[src/rtl/eda_result_reader.sv]
// eda_result_reader: scans the result RAM row-major and streams each word with row/col/last tags
// over valid/ready, using a 2-entry buffer and credit-based read issue.
module eda_result_reader #(
    parameter int M          = 6,
    parameter int N          = 6,
    parameter int DATA_WIDTH = 8,
    parameter int I_WIDTH    = $clog2(M),
    parameter int J_WIDTH    = $clog2(N),
    parameter int ADDR_WIDTH = I_WIDTH + J_WIDTH
) (
    input  logic                  clk,
    input  logic                  reset,
    input  logic                  start,
    output logic                  busy,
    output logic                  done,
    output logic                  rd_en,
    output logic [ADDR_WIDTH-1:0] rd_addr,
    input  logic [DATA_WIDTH-1:0] rd_data,
    output logic                  out_valid,
    input  logic                  out_ready,
    output logic [DATA_WIDTH-1:0] out_data,
    output logic [I_WIDTH-1:0]    out_row,
    output logic [J_WIDTH-1:0]    out_col,
    output logic                  out_last
);
    localparam logic [I_WIDTH-1:0] I_LAST = I_WIDTH'(M - 1);
    localparam logic [J_WIDTH-1:0] J_LAST = J_WIDTH'(N - 1);
    typedef enum logic [1:0] {IDLE, RUN, DRAIN, DONE} state_t;
    state_t state, state_nxt;
    logic [I_WIDTH-1:0]    ri, pend_row;
    logic [J_WIDTH-1:0]    rj, pend_col;
    logic                  pend_valid, pend_last;
    logic [DATA_WIDTH-1:0] fifo_data [2];
    logic [I_WIDTH-1:0]    fifo_row  [2];
    logic [J_WIDTH-1:0]    fifo_col  [2];
    logic                  fifo_last [2];
    logic                  wp, rp, pop, rd_last;
    logic [1:0]            cnt;
    logic [2:0]            used;
    assign busy      = state != IDLE;
    assign done      = state == DONE;
    assign rd_addr   = {ri, rj};
    assign rd_last   = ri == I_LAST && rj == J_LAST;
    assign out_valid = cnt != 2'd0;
    assign pop       = out_valid && out_ready;
    // buffered words plus the read in flight, less what leaves this cycle, must leave room
    assign used      = 3'(cnt) + 3'(pend_valid) - 3'(pop);
    assign rd_en     = state == RUN && used < 3'd2;
    assign out_data  = out_valid ? fifo_data[rp] : '0;
    assign out_row   = out_valid ? fifo_row[rp] : '0;
    assign out_col   = out_valid ? fifo_col[rp] : '0;
    assign out_last  = out_valid && fifo_last[rp];
    always_comb begin
        state_nxt = state;
        case (state)
            IDLE:    state_nxt = start ? RUN : IDLE;
            RUN:     state_nxt = rd_en && rd_last ? DRAIN : RUN;
            DRAIN:   state_nxt = pop && out_last ? DONE : DRAIN;
            default: state_nxt = IDLE;
        endcase
    end
    always_ff @(posedge clk) begin
        if (reset) begin
            state      <= IDLE;
            ri         <= '0;
            rj         <= '0;
            pend_valid <= 1'b0;
            pend_row   <= '0;
            pend_col   <= '0;
            pend_last  <= 1'b0;
            cnt        <= 2'd0;
            wp         <= 1'b0;
            rp         <= 1'b0;
        end else begin
            state <= state_nxt;
            if (state == IDLE && start) begin
                ri <= '0;
                rj <= '0;
            end else if (rd_en && !rd_last) begin
                rj <= rj == J_LAST ? '0 : rj + J_WIDTH'(1);
                ri <= rj == J_LAST ? ri + I_WIDTH'(1) : ri;
            end
            pend_valid <= rd_en;
            if (rd_en) begin
                pend_row  <= ri;
                pend_col  <= rj;
                pend_last <= rd_last;
            end
            if (pend_valid) begin
                fifo_data[wp] <= rd_data;
                fifo_row[wp]  <= pend_row;
                fifo_col[wp]  <= pend_col;
                fifo_last[wp] <= pend_last;
                wp            <= ~wp;
            end
            if (pop) rp <= ~rp;
            cnt <= cnt + 2'(pend_valid) - 2'(pop);
        end
    end
endmodule

[config.mk]
export PLATFORM = asap7
export DESIGN_NAME = eda_result_reader
export DESIGN_NICKNAME = d
export VERILOG_FILES = /design/src/rtl/eda_result_reader.sv
export SDC_FILE = /design/constraint.sdc
export NUM_CORES = 1
export LEC_CHECK = 0
export BUFFER_PORTS_ARGS = -buffer_cell BUFx4_ASAP7_75t_R
export CELL_PAD_IN_SITES_DETAIL_PLACEMENT = 1
export CELL_PAD_IN_SITES_GLOBAL_PLACEMENT = 1
export CORE_UTILIZATION = 49
export CORNER = TC
export DETAILED_ROUTE_END_ITERATION = 12
export GPL_TIMING_DRIVEN = 1
export PLACE_DENSITY = 0.94
export SYNTH_ARGS = -nofsm -noshare
export SYNTH_HDL_FRONTEND = slang
export SYNTH_SLANG_ARGS = --single-unit
[constraint.sdc]
# times in ps, capacitances in fF
create_clock -name clk -period 590 [get_ports clk]
set_clock_uncertainty 5 [all_clocks]
set_input_delay 29.5 -clock clk [delete_from_list [all_inputs] [get_ports clk]]
set_output_delay 29.5 -clock clk [all_outputs]
set_load 5 [all_outputs]
[asap7_excerpts/config.mk]
# From asap7/config.mk (excerpt)
# The design's config.mk overrides what is set with ?=.
export DONT_USE_CELLS          = *x1p*_ASAP7* *xp*_ASAP7*
export DONT_USE_CELLS          += SDF* ICG*
export IO_PLACER_H             ?= M4
export IO_PLACER_V             ?= M5
export PLACE_DENSITY ?= 0.60
export MIN_ROUTING_LAYER       ?= M2
export MIN_CLK_ROUTING_LAYER   ?= M4
export MAX_ROUTING_LAYER       ?= M7
[asap7_excerpts/tech.lef]
# From asap7/lef/asap7_tech_1x_201209.lef (excerpt)
LAYER M2
  TYPE ROUTING ;
  DIRECTION HORIZONTAL ;
  WIDTH 0.018 ;
  PITCH 0.045 0.036 ;
END M2
LAYER M3
  TYPE ROUTING ;
  DIRECTION VERTICAL ;
  PITCH 0.036 ;
  WIDTH 0.018 ;
END M3
LAYER M4
  TYPE ROUTING ;
  DIRECTION HORIZONTAL ;
  PITCH 0.048 ;
  WIDTH 0.024 ;
END M4
LAYER M5
  TYPE ROUTING ;
  DIRECTION VERTICAL ;
  PITCH 0.048 ;
  WIDTH 0.024 ;
END M5
LAYER M6
  TYPE ROUTING ;
  DIRECTION HORIZONTAL ;
  PITCH 0.064 ;
  WIDTH 0.032 ;
END M6
LAYER M7
  TYPE ROUTING ;
  DIRECTION VERTICAL ;
  PITCH 0.064 ;
  WIDTH 0.032 ;
  TYPE ROUTING ;
  DIRECTION VERTICAL ;
END M7
# From asap7/lef/asap7sc7p5t_28_R_1x_220121a.lef (excerpt)
SITE asap7sc7p5t
  CLASS CORE ;
  SIZE 0.054 BY 0.270 ;
END asap7sc7p5t
[asap7_excerpts/setRC.tcl]
# From asap7/setRC.tcl (excerpt)
# Resistance in kohm and capacitance in fF, per um of wire. Final timing uses extracted values instead.
set_layer_rc -layer M2 -resistance 4.62311E-02 -capacitance 1.84542E-01
set_layer_rc -layer M3 -resistance 3.63251E-02 -capacitance 1.53955E-01
set_layer_rc -layer M4 -resistance 2.03083E-02 -capacitance 1.89434E-01
set_layer_rc -layer M5 -resistance 1.93005E-02 -capacitance 1.71593E-01
set_layer_rc -layer M6 -resistance 1.18619E-02 -capacitance 1.76146E-01
set_layer_rc -layer M7 -resistance 1.25311E-02 -capacitance 1.47030E-01
set_wire_rc -signal -resistance 3.23151E-02 -capacitance 1.73323E-01
set_wire_rc -clock -resistance 5.13971E-02 -capacitance 1.44549E-01
[asap7_excerpts/cells.lib]
/* Excerpt of the cell library that the flow read, with its values unchanged. Cells: for some kinds
   of gate, the type with the most instances after synthesis (run 1). Some cells of the worst setup
   path after layout (run 1) are included. Delay tables are given for some arcs of that path, cut to
   the rows and columns near its slews and loads. Of an arc's conditions, only those that set its
   delay on the path are kept. Further tables are examples, with their first few index points only.
   Units and nominal conditions, the same in each file, are given once. Everything else is left out.
   */
/* asap7/lib/NLDM/asap7sc7p5t_INVBUF_RVT_TT_nldm_220122.lib.gz */
library (asap7sc7p5t_INVBUF_RVT_TT_nldm_211120) {
  delay_model : table_lookup;
  capacitive_load_unit (1,ff);
  leakage_power_unit : "1pW";
  time_unit : "1ps";
  voltage_unit : "1V";
  nom_temperature : 25;
  nom_voltage : 0.7;
  operating_conditions (PVT_0P7V_25C) {
    process : 1;
    temperature : 25;
    voltage : 0.7;
  }
  lu_table_template (delay_template_7x7_x1) {
    variable_1 : input_net_transition;
    variable_2 : total_output_net_capacitance;
  }
  cell (BUFx4_ASAP7_75t_R) {
    area : 0.10206;
    pin (Y) {
      direction : output;
      function : "A";
      timing () {
        related_pin : "A";
        timing_sense : positive_unate;
        timing_type : combinational;
        cell_fall (delay_template_7x7_x1) {
          index_1 ("10, 20");
          index_2 ("2.88, 5.76");
          values ( \
            "27.8941, 31.5193", \
            "31.4725, 35.1102" \
          );
        }
      }
    }
    pin (A) {
      direction : input;
      capacitance : 0.538751;
    }
  }
  cell (INVx1_ASAP7_75t_R) {
    area : 0.04374;
    leakage_power () {
      value : 51.1588;
    }
    pin (Y) {
      direction : output;
      function : "!A";
    }
    pin (A) {
      direction : input;
      capacitance : 0.619928;
    }
  }
}
/* asap7/lib/NLDM/asap7sc7p5t_OA_RVT_TT_nldm_211120.lib.gz */
library (asap7sc7p5t_OA_RVT_TT_nldm_211120) {
  lu_table_template (delay_template_7x7_x1) {
    variable_1 : input_net_transition;
    variable_2 : total_output_net_capacitance;
  }
  cell (OA211x2_ASAP7_75t_R) {
    area : 0.11664;
    leakage_power () {
      value : 158.446;
    }
    pin (Y) {
      direction : output;
      function : "(A1 * B * C) + (A2 * B * C)";
      timing () {
        related_pin : "C";
        timing_sense : positive_unate;
        timing_type : combinational;
        when : "(A1 * A2 * B)";
        cell_fall (delay_template_7x7_x1) {
          index_1 ("20, 40");
          index_2 ("1.44, 2.88");
          values ( \
            "42.104, 46.1781", \
            "49.774, 53.8421" \
          );
        }
      }
    }
    pin (A1) {
      direction : input;
      capacitance : 0.488092;
    }
    pin (A2) {
      direction : input;
      capacitance : 0.516908;
    }
    pin (B) {
      direction : input;
      capacitance : 0.393812;
    }
    pin (C) {
      direction : input;
      capacitance : 0.404454;
    }
  }
}
/* asap7/lib/NLDM/asap7sc7p5t_SEQ_RVT_TT_nldm_220123.lib */
library (asap7sc7p5t_SEQ_RVT_TT_nldm_220123) {
  lu_table_template (delay_template_7x7) {
    variable_1 : input_net_transition;
    variable_2 : total_output_net_capacitance;
  }
  power_lut_template (passive_power_template_7x1) {
    variable_1 : input_transition_time;
  }
  cell (DFFHQNx1_ASAP7_75t_R) {
    area : 0.2916;
    leakage_power () {
      value : 229.737;
    }
    pin (QN) {
      direction : output;
      function : "IQN";
      timing () {
        related_pin : "CLK";
        timing_sense : non_unate;
        timing_type : rising_edge;
        cell_rise (delay_template_7x7) {
          index_1 ("20, 40, 80");
          index_2 ("11.52, 23.04, 46.08");
          values ( \
            "101.628, 147.28, 238.056", \
            "107.046, 152.682, 243.462", \
            "114.478, 160.117, 250.894" \
          );
        }
      }
    }
    pin (CLK) {
      direction : input;
      capacitance : 0.474736;
      internal_power () {
        when : "(!D * !QN)";
        fall_power (passive_power_template_7x1) {
          index_1 ("5, 10, 20");
          values ( \
            "0.573837, 0.570405, 0.564506" \
          );
        }
      }
    }
    pin (D) {
      direction : input;
      capacitance : 0.558822;
    }
    ff (IQN,IQNN) {
      clocked_on : "CLK";
      next_state : "!D";
    }
  }
}
/* asap7/lib/NLDM/asap7sc7p5t_SIMPLE_RVT_TT_nldm_211120.lib.gz */
library (asap7sc7p5t_SIMPLE_RVT_TT_nldm_211120) {
  lu_table_template (delay_template_7x7_x1) {
    variable_1 : input_net_transition;
    variable_2 : total_output_net_capacitance;
  }
  power_lut_template (power_template_7x7_x1) {
    variable_1 : input_transition_time;
    variable_2 : total_output_net_capacitance;
  }
  cell (AND2x2_ASAP7_75t_R) {
    area : 0.08748;
    leakage_power () {
      value : 149.786;
    }
    pin (Y) {
      direction : output;
      function : "(A * B)";
    }
    pin (A) {
      direction : input;
      capacitance : 0.483326;
    }
    pin (B) {
      direction : input;
      capacitance : 0.526322;
    }
  }
  cell (NAND2x1_ASAP7_75t_R) {
    area : 0.08748;
    leakage_power () {
      value : 91.2355;
    }
    pin (Y) {
      direction : output;
      function : "(!A) + (!B)";
      timing () {
        related_pin : "B";
        timing_sense : negative_unate;
        timing_type : combinational;
        cell_fall (delay_template_7x7_x1) {
          index_1 ("80, 160, 320");
          index_2 ("0.72, 1.44");
          values ( \
            "15.9811, 21.3879", \
            "19.2702, 26.6206", \
            "21.6028, 31.7518" \
          );
        }
      }
      internal_power () {
        related_pin : "B";
        rise_power (power_template_7x7_x1) {
          index_1 ("5, 10, 20");
          index_2 ("0.72, 1.44");
          values ( \
            "0.193895, 0.201608", \
            "0.186267, 0.19231", \
            "0.178721, 0.183319" \
          );
        }
      }
    }
    pin (A) {
      direction : input;
      capacitance : 0.990183;
    }
    pin (B) {
      direction : input;
      capacitance : 0.990331;
    }
  }
}
### Yosys cells after proc, flatten, opt, wreduce, memory -nomap -nowiden

Memory sizes are Yosys's and may differ from the RTL's. A register that Yosys moved wholly into a read port is not among the register bits.
Cells that the tools add are included.

* register bits after elaboration: 20
* bits in writable memories: 30
* bits of input ports: 12
* output and inout bits: 25
* word-level logic and storage cells: 61
* memories kept: 4

Memories
* fifo_data: words 2, width 8, rd ports 1, clocked after Yosys merged registers in 1, wr ports 1, RTL line 33 `logic [DATA_WIDTH-1:0] fifo_data [2];`
* fifo_col: words 2, width 3, rd ports 1, clocked after Yosys merged registers in 1, wr ports 1, RTL line 35 `logic [J_WIDTH-1:0] fifo_col [2];`
* fifo_row: words 2, width 3, rd ports 1, clocked after Yosys merged registers in 1, wr ports 1, RTL line 34 `logic [I_WIDTH-1:0] fifo_row [2];`
* fifo_last: words 2, width 1, rd ports 1, clocked after Yosys merged registers in 1, wr ports 1, RTL line 36 `logic fifo_last [2];`

* add/subtract/negate cells: 6
* order comparisons: 1
* equality and inequality tests: 5
* mux-type cells: 19
* bitwise logic cells: 2
* reduce and logical (&&, ||, !) cells: 14

Operator list (number)
* two-way mux 1 bit: 13
* two-way mux 3 bit: 3
* logical AND 1 bit: 8
* two-way mux 8 bit: 1
* adder 3 x 1 -> 3 bit, second input constant: 2
* == test 3 bit, second input constant: 2
* one-hot mux 2 bit (3 select lines): 1
* == test 2 bit, second input constant: 2
* nonzero test 2 bit: 2
* adder 2 x 1 -> 3 bit: 1
* < comparator 3 x 2 -> 1 bit, second input constant: 1
* subtractor 3 x 1 -> 3 bit: 1
* adder 2 x 1 -> 2 bit: 1
* == test 2 x 1 -> 1 bit, second input constant: 1
* zero test 2 bit: 1
* two-way mux 2 bit: 1
* inverter 1 bit: 2
* AND reduction 2 bit: 1
* OR reduction 2 bit: 1
* subtractor 2 x 1 -> 2 bit: 1
* zero test 1 bit: 1

### Depth between registers and ports, before layout

Gate-level depths: netlist (run 1).

* depth in word-level cells: 8
* depth in mapped cells: 7
* mapped depth without buffers: 6

### Least setup slack after synthesis (run 1)

OpenSTA, ideal clock, no wires.

* path type: register to register
* start point: register cnt[0]
* end point: register rj[2]
* library setup time: 19.8 ps
* arrival time: 218.8 ps
* required time: 565.2 ps
* path slack: 346.3 ps
* cell stages (with the launch flop): 7
* path buffers: 0
* clock period less this slack: 243.7 ps
* cells stage by stage: DFFHQNx1 -> OA21x2 -> AO21x2 -> NAND2x2 -> INVx6 -> AND5x1 -> AO31x2

* word-level cells in the longest chain between the ends: 6
* elaborated cells on any way between the ends: 7
* classes of those cells: 2 x add/sub; 1 x order compare; 4 x reduce/logical

Ends and longest elaborated chain
* start: declaration: RTL line 38 `logic [1:0] cnt;`
* start signal: assignment: RTL line 97 `cnt <= cnt + 2'(pend_valid) - 2'(pop);`
* branches (longest 2 deep; another with adder 2 x 1 -> 3 bit)
* subtractor 3 x 1 -> 3 bit *: RTL line 47 `assign used = 3'(cnt) + 3'(pend_valid) - 3'(pop);`
* < comparator 3 x 2 -> 1 bit *: RTL line 48 `assign rd_en = state == RUN && used < 3'd2;`
* logical AND 1 bit *: RTL line 48
* via rd_en: RTL line 16 `output logic rd_en,`
* logical AND 1 bit *: RTL line 79 `end else if (rd_en && !rd_last) begin`
* end signal: assignment: RTL line 80 `rj <= rj == J_LAST ? '0 : rj + J_WIDTH'(1);`
* end: declaration: RTL line 31 `logic [J_WIDTH-1:0] rj, pend_col;`

Mark *: on every way through the listed nets, which the timed path passes.
A chain may end at the register's enable or synchronous reset.

### Use of the excerpt's cells after synthesis (run 1)

Cells by type
* DFFHQNx1: number 51, total area 14.872 µm²
* NAND2x1: number 33, total area 2.887 µm²
* INVx1: number 29, total area 1.268 µm²
* OA211x2: number 24, total area 2.799 µm²
* AND2x2: number 19, total area 1.662 µm²
* other types (25): number 101, total area 10.002 µm²
* total: number 257, total area 33.490 µm²

### Worst setup path after layout (run 1), arc by arc

Loads are pin plus wire capacitance. Wire resistance can move a delay away from a plain table lookup.

* path type: register to output
* clock arrival at the launching flip-flop: 55.1 ps

Arcs
* DFFHQNx1: arc CLK -> QN, transitions rise -> rise, wire delay to the input 0.0 ps, input slew 40.6 ps, fanout 30, load capacitance 26.07 fF, cell delay 162.3 ps, arrival at the output 217.4 ps
* NAND2x1: arc B -> Y, transitions rise -> fall, wire delay to the input 4.2 ps, input slew 247.1 ps, fanout 1, load capacitance 0.67 fF, cell delay 20.0 ps, arrival at the output 241.6 ps
* OA211x2: arc C -> Y, transitions fall -> fall, wire delay to the input 0.1 ps, input slew 37.0 ps, fanout 1, load capacitance 0.81 fF, cell delay 46.8 ps, arrival at the output 288.5 ps
* BUFx4: arc A -> Y, transitions fall -> fall, wire delay to the input 0.1 ps, input slew 18.0 ps, fanout 1, load capacitance 5.14 fF, cell delay 33.4 ps, arrival at the output 322.0 ps

* arrival time: 322.4 ps
* required time: 555.5 ps
* path slack: 233.1 ps

==> results of run 1 <==
-- logic make-up (layout without fill, tap and decap cells) --
family / after synthesis / in the layout
compound gates: 70 / 70
xor+xnor: 3 / 3
flops: 51 / 51
buf+inv: 48 / 85
simple gates: 85 / 85
-- Yosys cell counts, types with 3 or more instances --
master | n | area (um^2)
OA21x2 | 17 | 1.74
AND3x1 | 6 | 0.525
AND5x1 | 3 | 0.350
OA211x2 | 24 | 2.80
INVx1 | 29 | 1.27
AOI21x1 | 8 | 0.933
NAND2x1 | 33 | 2.89
OR3x1 | 5 | 0.437
AO21x1 | 17 | 1.49
DFFHQNx1 | 51 | 14.9
NOR2x1 | 11 | 0.962
AND2x2 | 19 | 1.66
BUFx2 | 12 | 0.875
-- registers in the layout (all words and copies together) (netlist names), 2 cells and up, named ones only --
| register | count |
|---|---|
| pend_col | 3 |
| fifo_col | 6 |
| state | 2 |
| ri | 3 |
| pend_row | 3 |
| rj | 3 |
| cnt | 2 |
| fifo_row | 6 |
| fifo_last | 2 |
| fifo_data | 16 |
-- placed cells by master (no fill, tap or decap) --
cell	netlist	layout
BUFx4	0	36
NOR2x1	11	11
OR4x1	2	2
OA21x2	17	17
INVx3	1	2
OR5x1	1	1
OR3x1	5	5
OAI21x1	1	1
INVx2	1	1
AOI21x1	8	8
XNOR2x2	2	2
AO21x2	2	2
AO31x2	1	1
AND2x2	19	19
AND3x1	6	6
NAND3x1	1	1
INVx6	1	1
AND5x1	3	3
BUFx2	12	16
INVx1	29	29
OA211x2	24	24
DFFHQNx1	51	51
OR4x2	1	1
AO21x1	17	17
AND4x2	1	1
OR2x2	1	1
NAND2x1	33	33
XOR2x2	1	1
NAND2x2	1	1
-- power groups by stage --
stage | Combinational [mW] | Sequential, mW | Clock (mW)
finish | 0.0534 | 0.143 | 0.0414
global route | 0.0562 | 0.145 | 0.0447
CTS | 0.0538 | 0.144 | 0.0422
detailed placement | 0.0524 | 0.148 | 0
global placement | 0.0514 | 0.148 | 0
floorplan | 0.0451 | 0.146 | 0
-- layout make-up --
class,count,area share
Inverter,32,0.0391
Multi-Input combinational cell,158,0.406
Tap cell,60,0.0451
Timing Repair Buffer,46,0.113
Clock inverter,1,0.00188
Clock buffer,6,0.0113
Sequential cell,51,0.383
-- tightest hold or removal path, delay by kind of cell --
family / cells / cell delay (ps)
buffers and inverters: 2 / 40
AO/OA/AOI/OAI: 1 / 20
-- final timing paths --
check                         start                         to  slack [ps]  cells past startpoint
min                      rd_data[6]  fifo_data[0][6]$_DFFE_PP_           6                      3
min reg2reg  fifo_last[0]$_DFFE_PP_     fifo_last[0]$_DFFE_PP_          48                      1
max reg2reg                register        state[0]$_SDFF_PP0_         295                      3
max                        register                out_data[1]         233                      3
-- timing repair --
action | in CTS | in global routing
endpoints found under the setup margin | 0 | 0
hold buffers | 10 | 0
hold endpoints to repair | 10 | 0
-- per-stage QoR --
stage / instances / setup WS [ps] / hold WS (ps) / area (um^2)
4_1_cts: 354 / 229 / 5.26 / 38.8
6_report: 354 / 233 / 6.25 / 38.8
3_5_place_dp: 337 / 292 / 50.2 / 37.6
3_3_place_gp: 337 / 298 / 48.9 / 37.6
2_1_floorplan: 257 / 346 / 21.7 / 33.5
5_1_grt: 354 / 216 / 1.76 / 38.8
-- layer usage --
layer  vias to the layer above  wire [um]
M1                         922          -
M2                        1197        244
M3                          71        286
M4                          17         33
M5                           0         13
M6                           0          0
M7                           -          0
==> results.py, run 1 <==
metrics = {
    "floorplanning": {
        "core.rowCount": 30,
        "die_width_um": 10.3,
        "dieArea_um2": 105,
        "ioPinCount": 37,
        "core-area_um2": 66.5,
        "start_util": 0.504,
        "fp.dieH_um": 10.3,
    },
    "logic_synthesis": {
        "synthAdderAreaFrac": 0,
        "synthSimpleGateAreaFrac": 0.232,
        "syn_area_um2": 33.5,
        "synth_flop_cell": "DFFHQNx1",
        "synthArstFlopShare": 0,
        "yosysWarnings": 1,
        "synth_compound_area_frac": 0.224,
        "synth_comb_area_leader": "simple AND/OR/NAND/NOR gates",
        "avgSynthCellArea_um2": 0.130,
        "synth_xor_area_frac": 0.0144,
        "ys_seq_area_frac": 0.444,
        "synth.ff_latch_count": 51,
        "syn_inst": 257,
        "syn_nets": 269,
        "ys_types": 30,
    },
    "timing": {
        "report.final.slew_viol_count": 0,
        "fmax_ghz": 2.80,
        "max-slew-margin-rel": 0.227,
        "rsz0062_at_grt": "no",
        "tightest_slew_ps": 247,
        "final.setup.tns_ps": 0,
        "hold_viol_final": 0,
        "period_share": 0.605,
        "finalSetupViolCount": 0,
        "period_minus_slack_ps": 357,
    },
    "global_routing": {
        "overflow": 0,
        "grt_most_used_layer": "M2",
        "grt_use_total": 0.0692,
        "grt_max_degree": 31,
        "gr-usage-m3": 0.143,
        "grt_pass1_wl_um": 975,
        "grt.m2_usage": 0.147,
        "grt_pass1_vias": 2227,
        "globalRoutem4Util": 0.0266,
    },
    "clock_tree": {
        "cts_setup_buffers": 0,
        "root_buffer": "BUFx2",
        "cts.sinks": 51,
        "clk_pin_slew_ps": 43,
        "cts_resized": 0,
        "htreeDepth": 2,
        "clock_latency_ps": 56,
        "cts_buffers": 5,
        "cts_tree": "done",
        "cts_buffer_depth": 2,
    },
    "detailed_routing": {
        "ant_nets": 0,
        "post_drt_wl_per_cell_um": 1.63,
        "num_vias": 2207,
        "drc": 0,
        "first_pass_iters": 3,
        "initialDrtViolationCount": 57,
        "viasPerCell": 6.23,
        "wl_um": 577,
    },
    "setup_path": {
        "max_stage_delay_ps": 162,
        "required_ps": 556,
        "critPathCaptureType": "output pin",
        "cpLargestDelayFamily": "flip-flops",
        "path_buf_inv": 1,
        "startpoint_type": "register",
        "crit_chain": "NAND2x1 > OA211x2 > BUFx4",
        "crit_arrival_ps": 322,
        "path_max_fanout": 30,
        "critical_path.slowest_cell": "DFFHQNx1",
        "path_class": "register to output pin",
    },
    "finish": {
        "drive_gt1_frac": 0.429,
        "multi_input_area_um2": 15.8,
        "fill_cells": 468,
        "diodes": 0,
        "register_area_um2": 14.9,
        "syn_to_final_growth_pct": 15.9,
        "final_core_util": 0.584,
        "final_nets": 306,
    },
    "power_and_ir_drop": {
        "vdd_drop_max_mv": 1.33,
        "switchingPower_uw": 66.4,
        "switching_share": 0.279,
        "pwr-share-comb": 0.224,
        "internal_power_uw": 172,
        "finalPower_uw": 238,
        "leakage_nw": 36.6,
        "powerDensity_mw_per_mm2": 6140,
        "power_frac_seq": 0.602,
        "clkPwrFrac": 0.174,
    },
    "place": {
        "gp_congestion": 0.522,
        "port_buffers": 36,
        "hpwl_um": 425,
    },
    "status": {
        "status": "completed",
    },
    "flow_run": {
        "drv_cap": 0,
    },
    "min_path": {
        "min_path_type": "input pin to register",
    },
}
Power figures use the tool's default switching activity.
==> run 2, diff against run 1 <==
--- a/config.mk
+++ b/config.mk
@@ -8,11 +8,11 @@
 export BUFFER_PORTS_ARGS = -buffer_cell BUFx4_ASAP7_75t_R
 export CELL_PAD_IN_SITES_DETAIL_PLACEMENT = 1
 export CELL_PAD_IN_SITES_GLOBAL_PLACEMENT = 1
-export CORE_UTILIZATION = 49
+export CORE_UTILIZATION = 41
 export CORNER = TC
 export DETAILED_ROUTE_END_ITERATION = 12
 export GPL_TIMING_DRIVEN = 1
-export PLACE_DENSITY = 0.94
+export PLACE_DENSITY = 0.85
 export SYNTH_ARGS = -nofsm -noshare
 export SYNTH_HDL_FRONTEND = slang
 export SYNTH_SLANG_ARGS = --single-unit
==> constraint.sdc (replaced) <==
# times in ps, capacitances in fF
create_clock -name clk -period 300 [get_ports clk]
set_clock_uncertainty 5 [all_clocks]
set_input_delay 15 -clock clk [delete_from_list [all_inputs] [get_ports clk]]
set_output_delay 15 -clock clk [all_outputs]
set_load 5 [all_outputs]
==> results.py, run 2 (synthesis gave the netlist of run 1 again) <==
metrics = {
    "timing": {
        "rsz0062_at_grt": "no",
        "max-slew-margin-rel": 0.729,
        "report.final.slew_viol_count": 0,
        "final.setup.tns_ps": 0,
        "period_share": 0.956,
        "worst_slack_ps": 13.1,
        "finalSetupViolCount": 0,
        "period_minus_slack_ps": 287,
        "hold_viol_final": 0,
        "fmax_ghz": 3.49,
        "fin_hold_ws_ps": 5.01,
        "tightest_slew_ps": 86.8,
    },
    "detailed_routing": {
        "ant_nets": 0,
        "post_drt_wl_per_cell_um": 1.57,
        "drc": 0,
        "viasPerCell": 6.10,
        "initialDrtViolationCount": 59,
        "num_vias": 2323,
        "first_pass_iters": 4,
        "wl_um": 598,
    },
    "place": {
        "hpwl_um": 425,
        "dp_cells": 350,
        "gp_congestion": 0.512,
        "place_ws_ps": 51.7,
        "port_buffers": 36,
    },
    "global_routing": {
        "grt_use_total": 0.0618,
        "grt_max_degree": 23,
        "grt_pass1_vias": 2333,
        "grt_pass1_wl_mm": 1.00,
        "overflow": 0,
    },
    "floorplanning": {
        "fp.dieH_um": 11.0,
        "core-area_um2": 79.9,
        "start_util": 0.419,
        "core.rowCount": 33,
        "die_width_um": 11.0,
        "ioPinCount": 37,
        "dieArea_um2": 122,
    },
    "min_path": {
        "min_path_type": "input pin to register",
        "min_path_cells": 4,
        "min_to": "fifo_data[1][5]$_DFFE_PP_",
        "min-delay-start": "rd_data[5]",
    },
    "clock_tree": {
        "htreeDepth": 2,
        "cts_buffer_depth": 2,
        "root_buffer": "BUFx2",
        "cts.sinks": 51,
        "clk_pin_slew_ps": 48,
        "cts_buffers": 5,
        "clock_latency_ps": 58,
        "cts_tree": "done",
    },
    "finish": {
        "syn_to_final_growth_pct": 22.2,
        "largest_register": "fifo_data",
        "top_regs": "fifo_data (16), fifo_col (6), fifo_row (6)",
        "largest_reg_flops": 16,
        "diodes": 0,
        "final_nets": 326,
        "final_core_util": 0.512,
        "drive_gt1_frac": 0.473,
        "final_common_cell": "DFFHQNx1",
        "layoutNonFillerInstCount": 381,
        "mostFrequentLayoutCells": "DFFHQNx1 (50), BUFx4 (35), NAND2x1 (32)",
    },
    "setup_path": {
        "required_ps": 280,
        "reg2reg_to": "pend_col[0]$_SDFFE_PP0P_",
        "startpoint_type": "register",
        "path_class": "register to output pin",
        "crit_arrival_ps": 267,
        "rr_worst_depth": 7,
        "path_max_fanout": 20,
        "ff2ff_setup_slack_ps": 31,
        "critPathCaptureType": "output pin",
        "r2r-start": "cnt[0]$_SDFF_PP0_",
    },
    "power_and_ir_drop": {
        "powerDensity_mw_per_mm2": 12100,
        "vdd_drop_max_mv": 2.91,
        "leakage_nw": 39.4,
    },
    "status": {
        "status": "completed",
    },
    "flow_run": {
        "drv_cap": 0,
    },
}
[run 2: cell count changes in the layout (fill, tap and decap cells not counted)]
cell      before  now
DFFHQNx2       0    1
BUFx4         36   35
NAND2x1       33   32
BUFx4f         0    2
BUFx3          0    9
NAND2x2        1    2
DFFHQNx1      51   50
BUFx2         16   26
BUFx10         0    1
[run 2: power by group]
group | switching, mW | internal (mW)
registers | 0.0225 | 0.258
clock network | 0.0649 | 0.0385
logic | 0.0494 | 0.0614
[run 2: repair_timing]
action / 4_1_cts / 5_1_grt
gates resized for setup: 0 / 3
setup buffers: 0 / 2
hold buffers: 21 / 0
setup endpoints to repair: 0 / 12
hold endpoints to repair: 23 / 0
[run 2: worst max-delay path by stage]
stage	slack, ps	start	depth (start not counted)	end
floorplan	56	cnt[0]$_SDFF_PP0_	6	rj[2]$_SDFFE_PP0P_
finish	13	register	4	out_col[1]
global route	3	register	4	out_col[2]
global placement	58	cnt[0]$_SDFF_PP0_	6	rj[2]$_SDFFE_PP0P_
detailed placement	52	pend_valid$_SDFF_PP0_	4	fifo_col[1][0]$_DFFE_PP_
CTS	2	cnt[0]$_SDFF_PP0_	4	out_col[2]
[run 2: final cells by class]
class                   instances  area, um^2
clock inverters                 1      0.0729
fillers                       544        39.0
inverters                      32        1.52
clock buffers                   7       0.685
repair buffers                 66        6.01
well taps                      66        1.92
flip-flops and latches         51        14.9
multi-input cells             158        15.8
[run 2: critical path, stage by stage, from the launching register on]
cell      delay (ps)
DFFHQNx1          72
BUFx3             45
NAND2x1           14
OA211x2           40
BUFx4             32
[run 2: per-stage QoR]
step,power [mW],cell area (um^2)
detailed placement,0.396,38.4
finish,0.495,40.9
global route,0.510,40.9
global placement,0.394,38.4
CTS,0.495,40.6
floorplan,0.376,33.5
[run 2: per-layer routing]
metal,up-vias,global-route usage,routed length (um),part of all wire
M3,87,0.125,290,0.48
M1,963,-,-,-
M5,0,0.0133,10,0.017
M6,0,0,0,0
M2,1260,0.138,249,0.42
M7,-,0,0,0
M4,13,0.0237,47,0.079
==> run 3, diff against run 2 <==
--- a/config.mk
+++ b/config.mk
@@ -13,6 +13,7 @@
 export DETAILED_ROUTE_END_ITERATION = 12
 export GPL_TIMING_DRIVEN = 1
 export PLACE_DENSITY = 0.85
+export REMOVE_ABC_BUFFERS = 1
 export SYNTH_ARGS = -nofsm -noshare
 export SYNTH_HDL_FRONTEND = slang
 export SYNTH_SLANG_ARGS = --single-unit
==> results.py, run 3 (synthesis gave the netlist of run 1 again) <==
metrics = {
    "detailed_routing": {
        "drc": 0,
        "post_drt_wl_per_cell_um": 1.61,
        "num_vias": 2281,
        "ant_nets": 0,
        "first_pass_iters": 3,
        "viasPerCell": 5.99,
        "wl_um": 615,
        "initialDrtViolationCount": 34,
    },
    "timing": {
        "fin_hold_ws_ps": 4.37,
        "report.final.slew_viol_count": 0,
        "period_minus_slack_ps": 289,
        "final.setup.tns_ps": 0,
        "hold_viol_final": 0,
        "fmax_ghz": 3.46,
        "max-slew-margin-rel": 0.733,
        "period_share": 0.963,
        "rsz0062_at_grt": "no",
        "tightest_slew_ps": 85.5,
        "finalSetupViolCount": 0,
    },
    "finish": {
        "syn_to_final_growth_pct": 24.1,
        "largest_register": "fifo_data",
        "final_common_cell": "DFFHQNx1",
        "layoutNonFillerInstCount": 381,
        "mostFrequentLayoutCells": "DFFHQNx1 (51), BUFx4 (36), NAND2x1 (32)",
        "drive_gt1_frac": 0.470,
        "largest_reg_flops": 16,
        "diodes": 0,
        "final_nets": 326,
        "fill_cells": 548,
        "top_regs": "fifo_data (16), fifo_col (6), fifo_row (6)",
    },
    "global_routing": {
        "grt_max_degree": 23,
        "overflow": 0,
        "grt_pass1_vias": 2271,
        "grt_pass1_wl_mm": 1.03,
        "grt_use_total": 0.0636,
    },
    "setup_path": {
        "startpoint_type": "register",
        "required_ps": 280,
        "crit_chain": "AO21x2 > AO21x2 > NAND2x2 > INVx6 > BUFx4",
        "ff2ff_setup_slack_ps": 32,
        "path_max_fanout": 9,
        "max_stage_delay_ps": 78,
        "critical_path.slowest_cell": "DFFHQNx1",
        "crit_path_frequent_cell": "AO21x2",
        "path_class": "register to output pin",
        "path_buf_inv": 2,
        "cpLargestDelayFamily": "flip-flops",
        "crit_arrival_ps": 269,
        "critPathCaptureType": "output pin",
    },
    "power_and_ir_drop": {
        "vdd_drop_max_mv": 4.29,
        "leakage_nw": 40.5,
        "powerDensity_mw_per_mm2": 13300,
    },
    "min_path": {
        "min_path_type": "input pin to register",
    },
    "place": {
        "gp_congestion": 0.523,
        "port_buffers": 36,
        "dp_cells": 349,
        "hpwl_um": 439,
    },
    "floorplanning": {
        "dieArea_um2": 122,
        "die_width_um": 11.0,
        "fp.dieH_um": 11.0,
        "core.rowCount": 33,
        "ioPinCount": 37,
        "core-area_um2": 79.9,
        "start_util": 0.419,
    },
    "flow_run": {
        "drv_cap": 0,
    },
    "clock_tree": {
        "cts_buffer_depth": 2,
        "root_buffer": "BUFx2",
        "cts_buffers": 5,
        "htreeDepth": 2,
        "clock_latency_ps": 58,
        "cts.sinks": 51,
        "clk_pin_slew_ps": 49,
        "cts_tree": "done",
    },
    "status": {
        "status": "completed",
    },
}
## run 3: metrics by stage
step                setup WS, ps   util  area [um^2]  power [mW]
CTS                         3.30  0.519         41.4       0.557
finish                      11.0  0.520         41.6       0.555
detailed placement          34.3  0.479         38.3       0.396
global route               0.173  0.520         41.6       0.570
floorplan                   9.24      -         32.1       0.373
global placement            38.6  0.479         38.3       0.393
## run 3: power breakdown
part	internal, mW	switching (mW)
clock network	0.0969	0.0660
registers	0.258	0.0226
logic	0.0614	0.0499
## run 3: final timing paths
path	startpoint	endpoint	cells after the start
max reg2reg	cnt[0]$_SDFF_PP0_	ri[1]$_SDFFE_PP0P_	6
max	cnt[0]$_SDFF_PP0_	rd_en	5
min	out_ready	register	4
min reg2reg	fifo_row[0][1]$_DFFE_PP_	fifo_row[0][1]$_DFFE_PP_	1
## run 3: per-layer routing
layer	vias up	track usage	routed length [um]	part of all wire
M7	-	0	0	0
M6	0	0	0	0
M5	0	0.0150	11	0.018
M4	12	0.0260	45	0.073
M3	66	0.125	296	0.48
M2	1240	0.143	262	0.43
M1	963	-	-	-
## run 3: repair_timing
| action | CTS | global route |
|---|---|---|
| pin swaps | 1 | 1 |
| endpoints found under the hold margin | 22 | 0 |
| setup buffers | 2 | 1 |
| endpoints found under the setup margin | 7 | 8 |
| gates resized for setup | 0 | 1 |
| hold buffers | 21 | 0 |
## run 3: final cells by class
cell class | count | area (um^2) | area share
Sequential cell | 51 | 14.9 | 0.358
Multi-Input combinational cell | 158 | 15.8 | 0.381
Timing Repair Buffer | 66 | 5.99 | 0.144
Clock buffer | 8 | 1.44 | 0.0347
Tap cell | 66 | 1.92 | 0.0463
Inverter | 32 | 1.52 | 0.0365
## run 3: worst register-to-register path: cells and delay by family, from the launching register on
family / cells / stage delay [ps]
compound gates: 3 / 100
flops: 1 / 78
simple gates: 2 / 39
buf+inv: 1 / 35
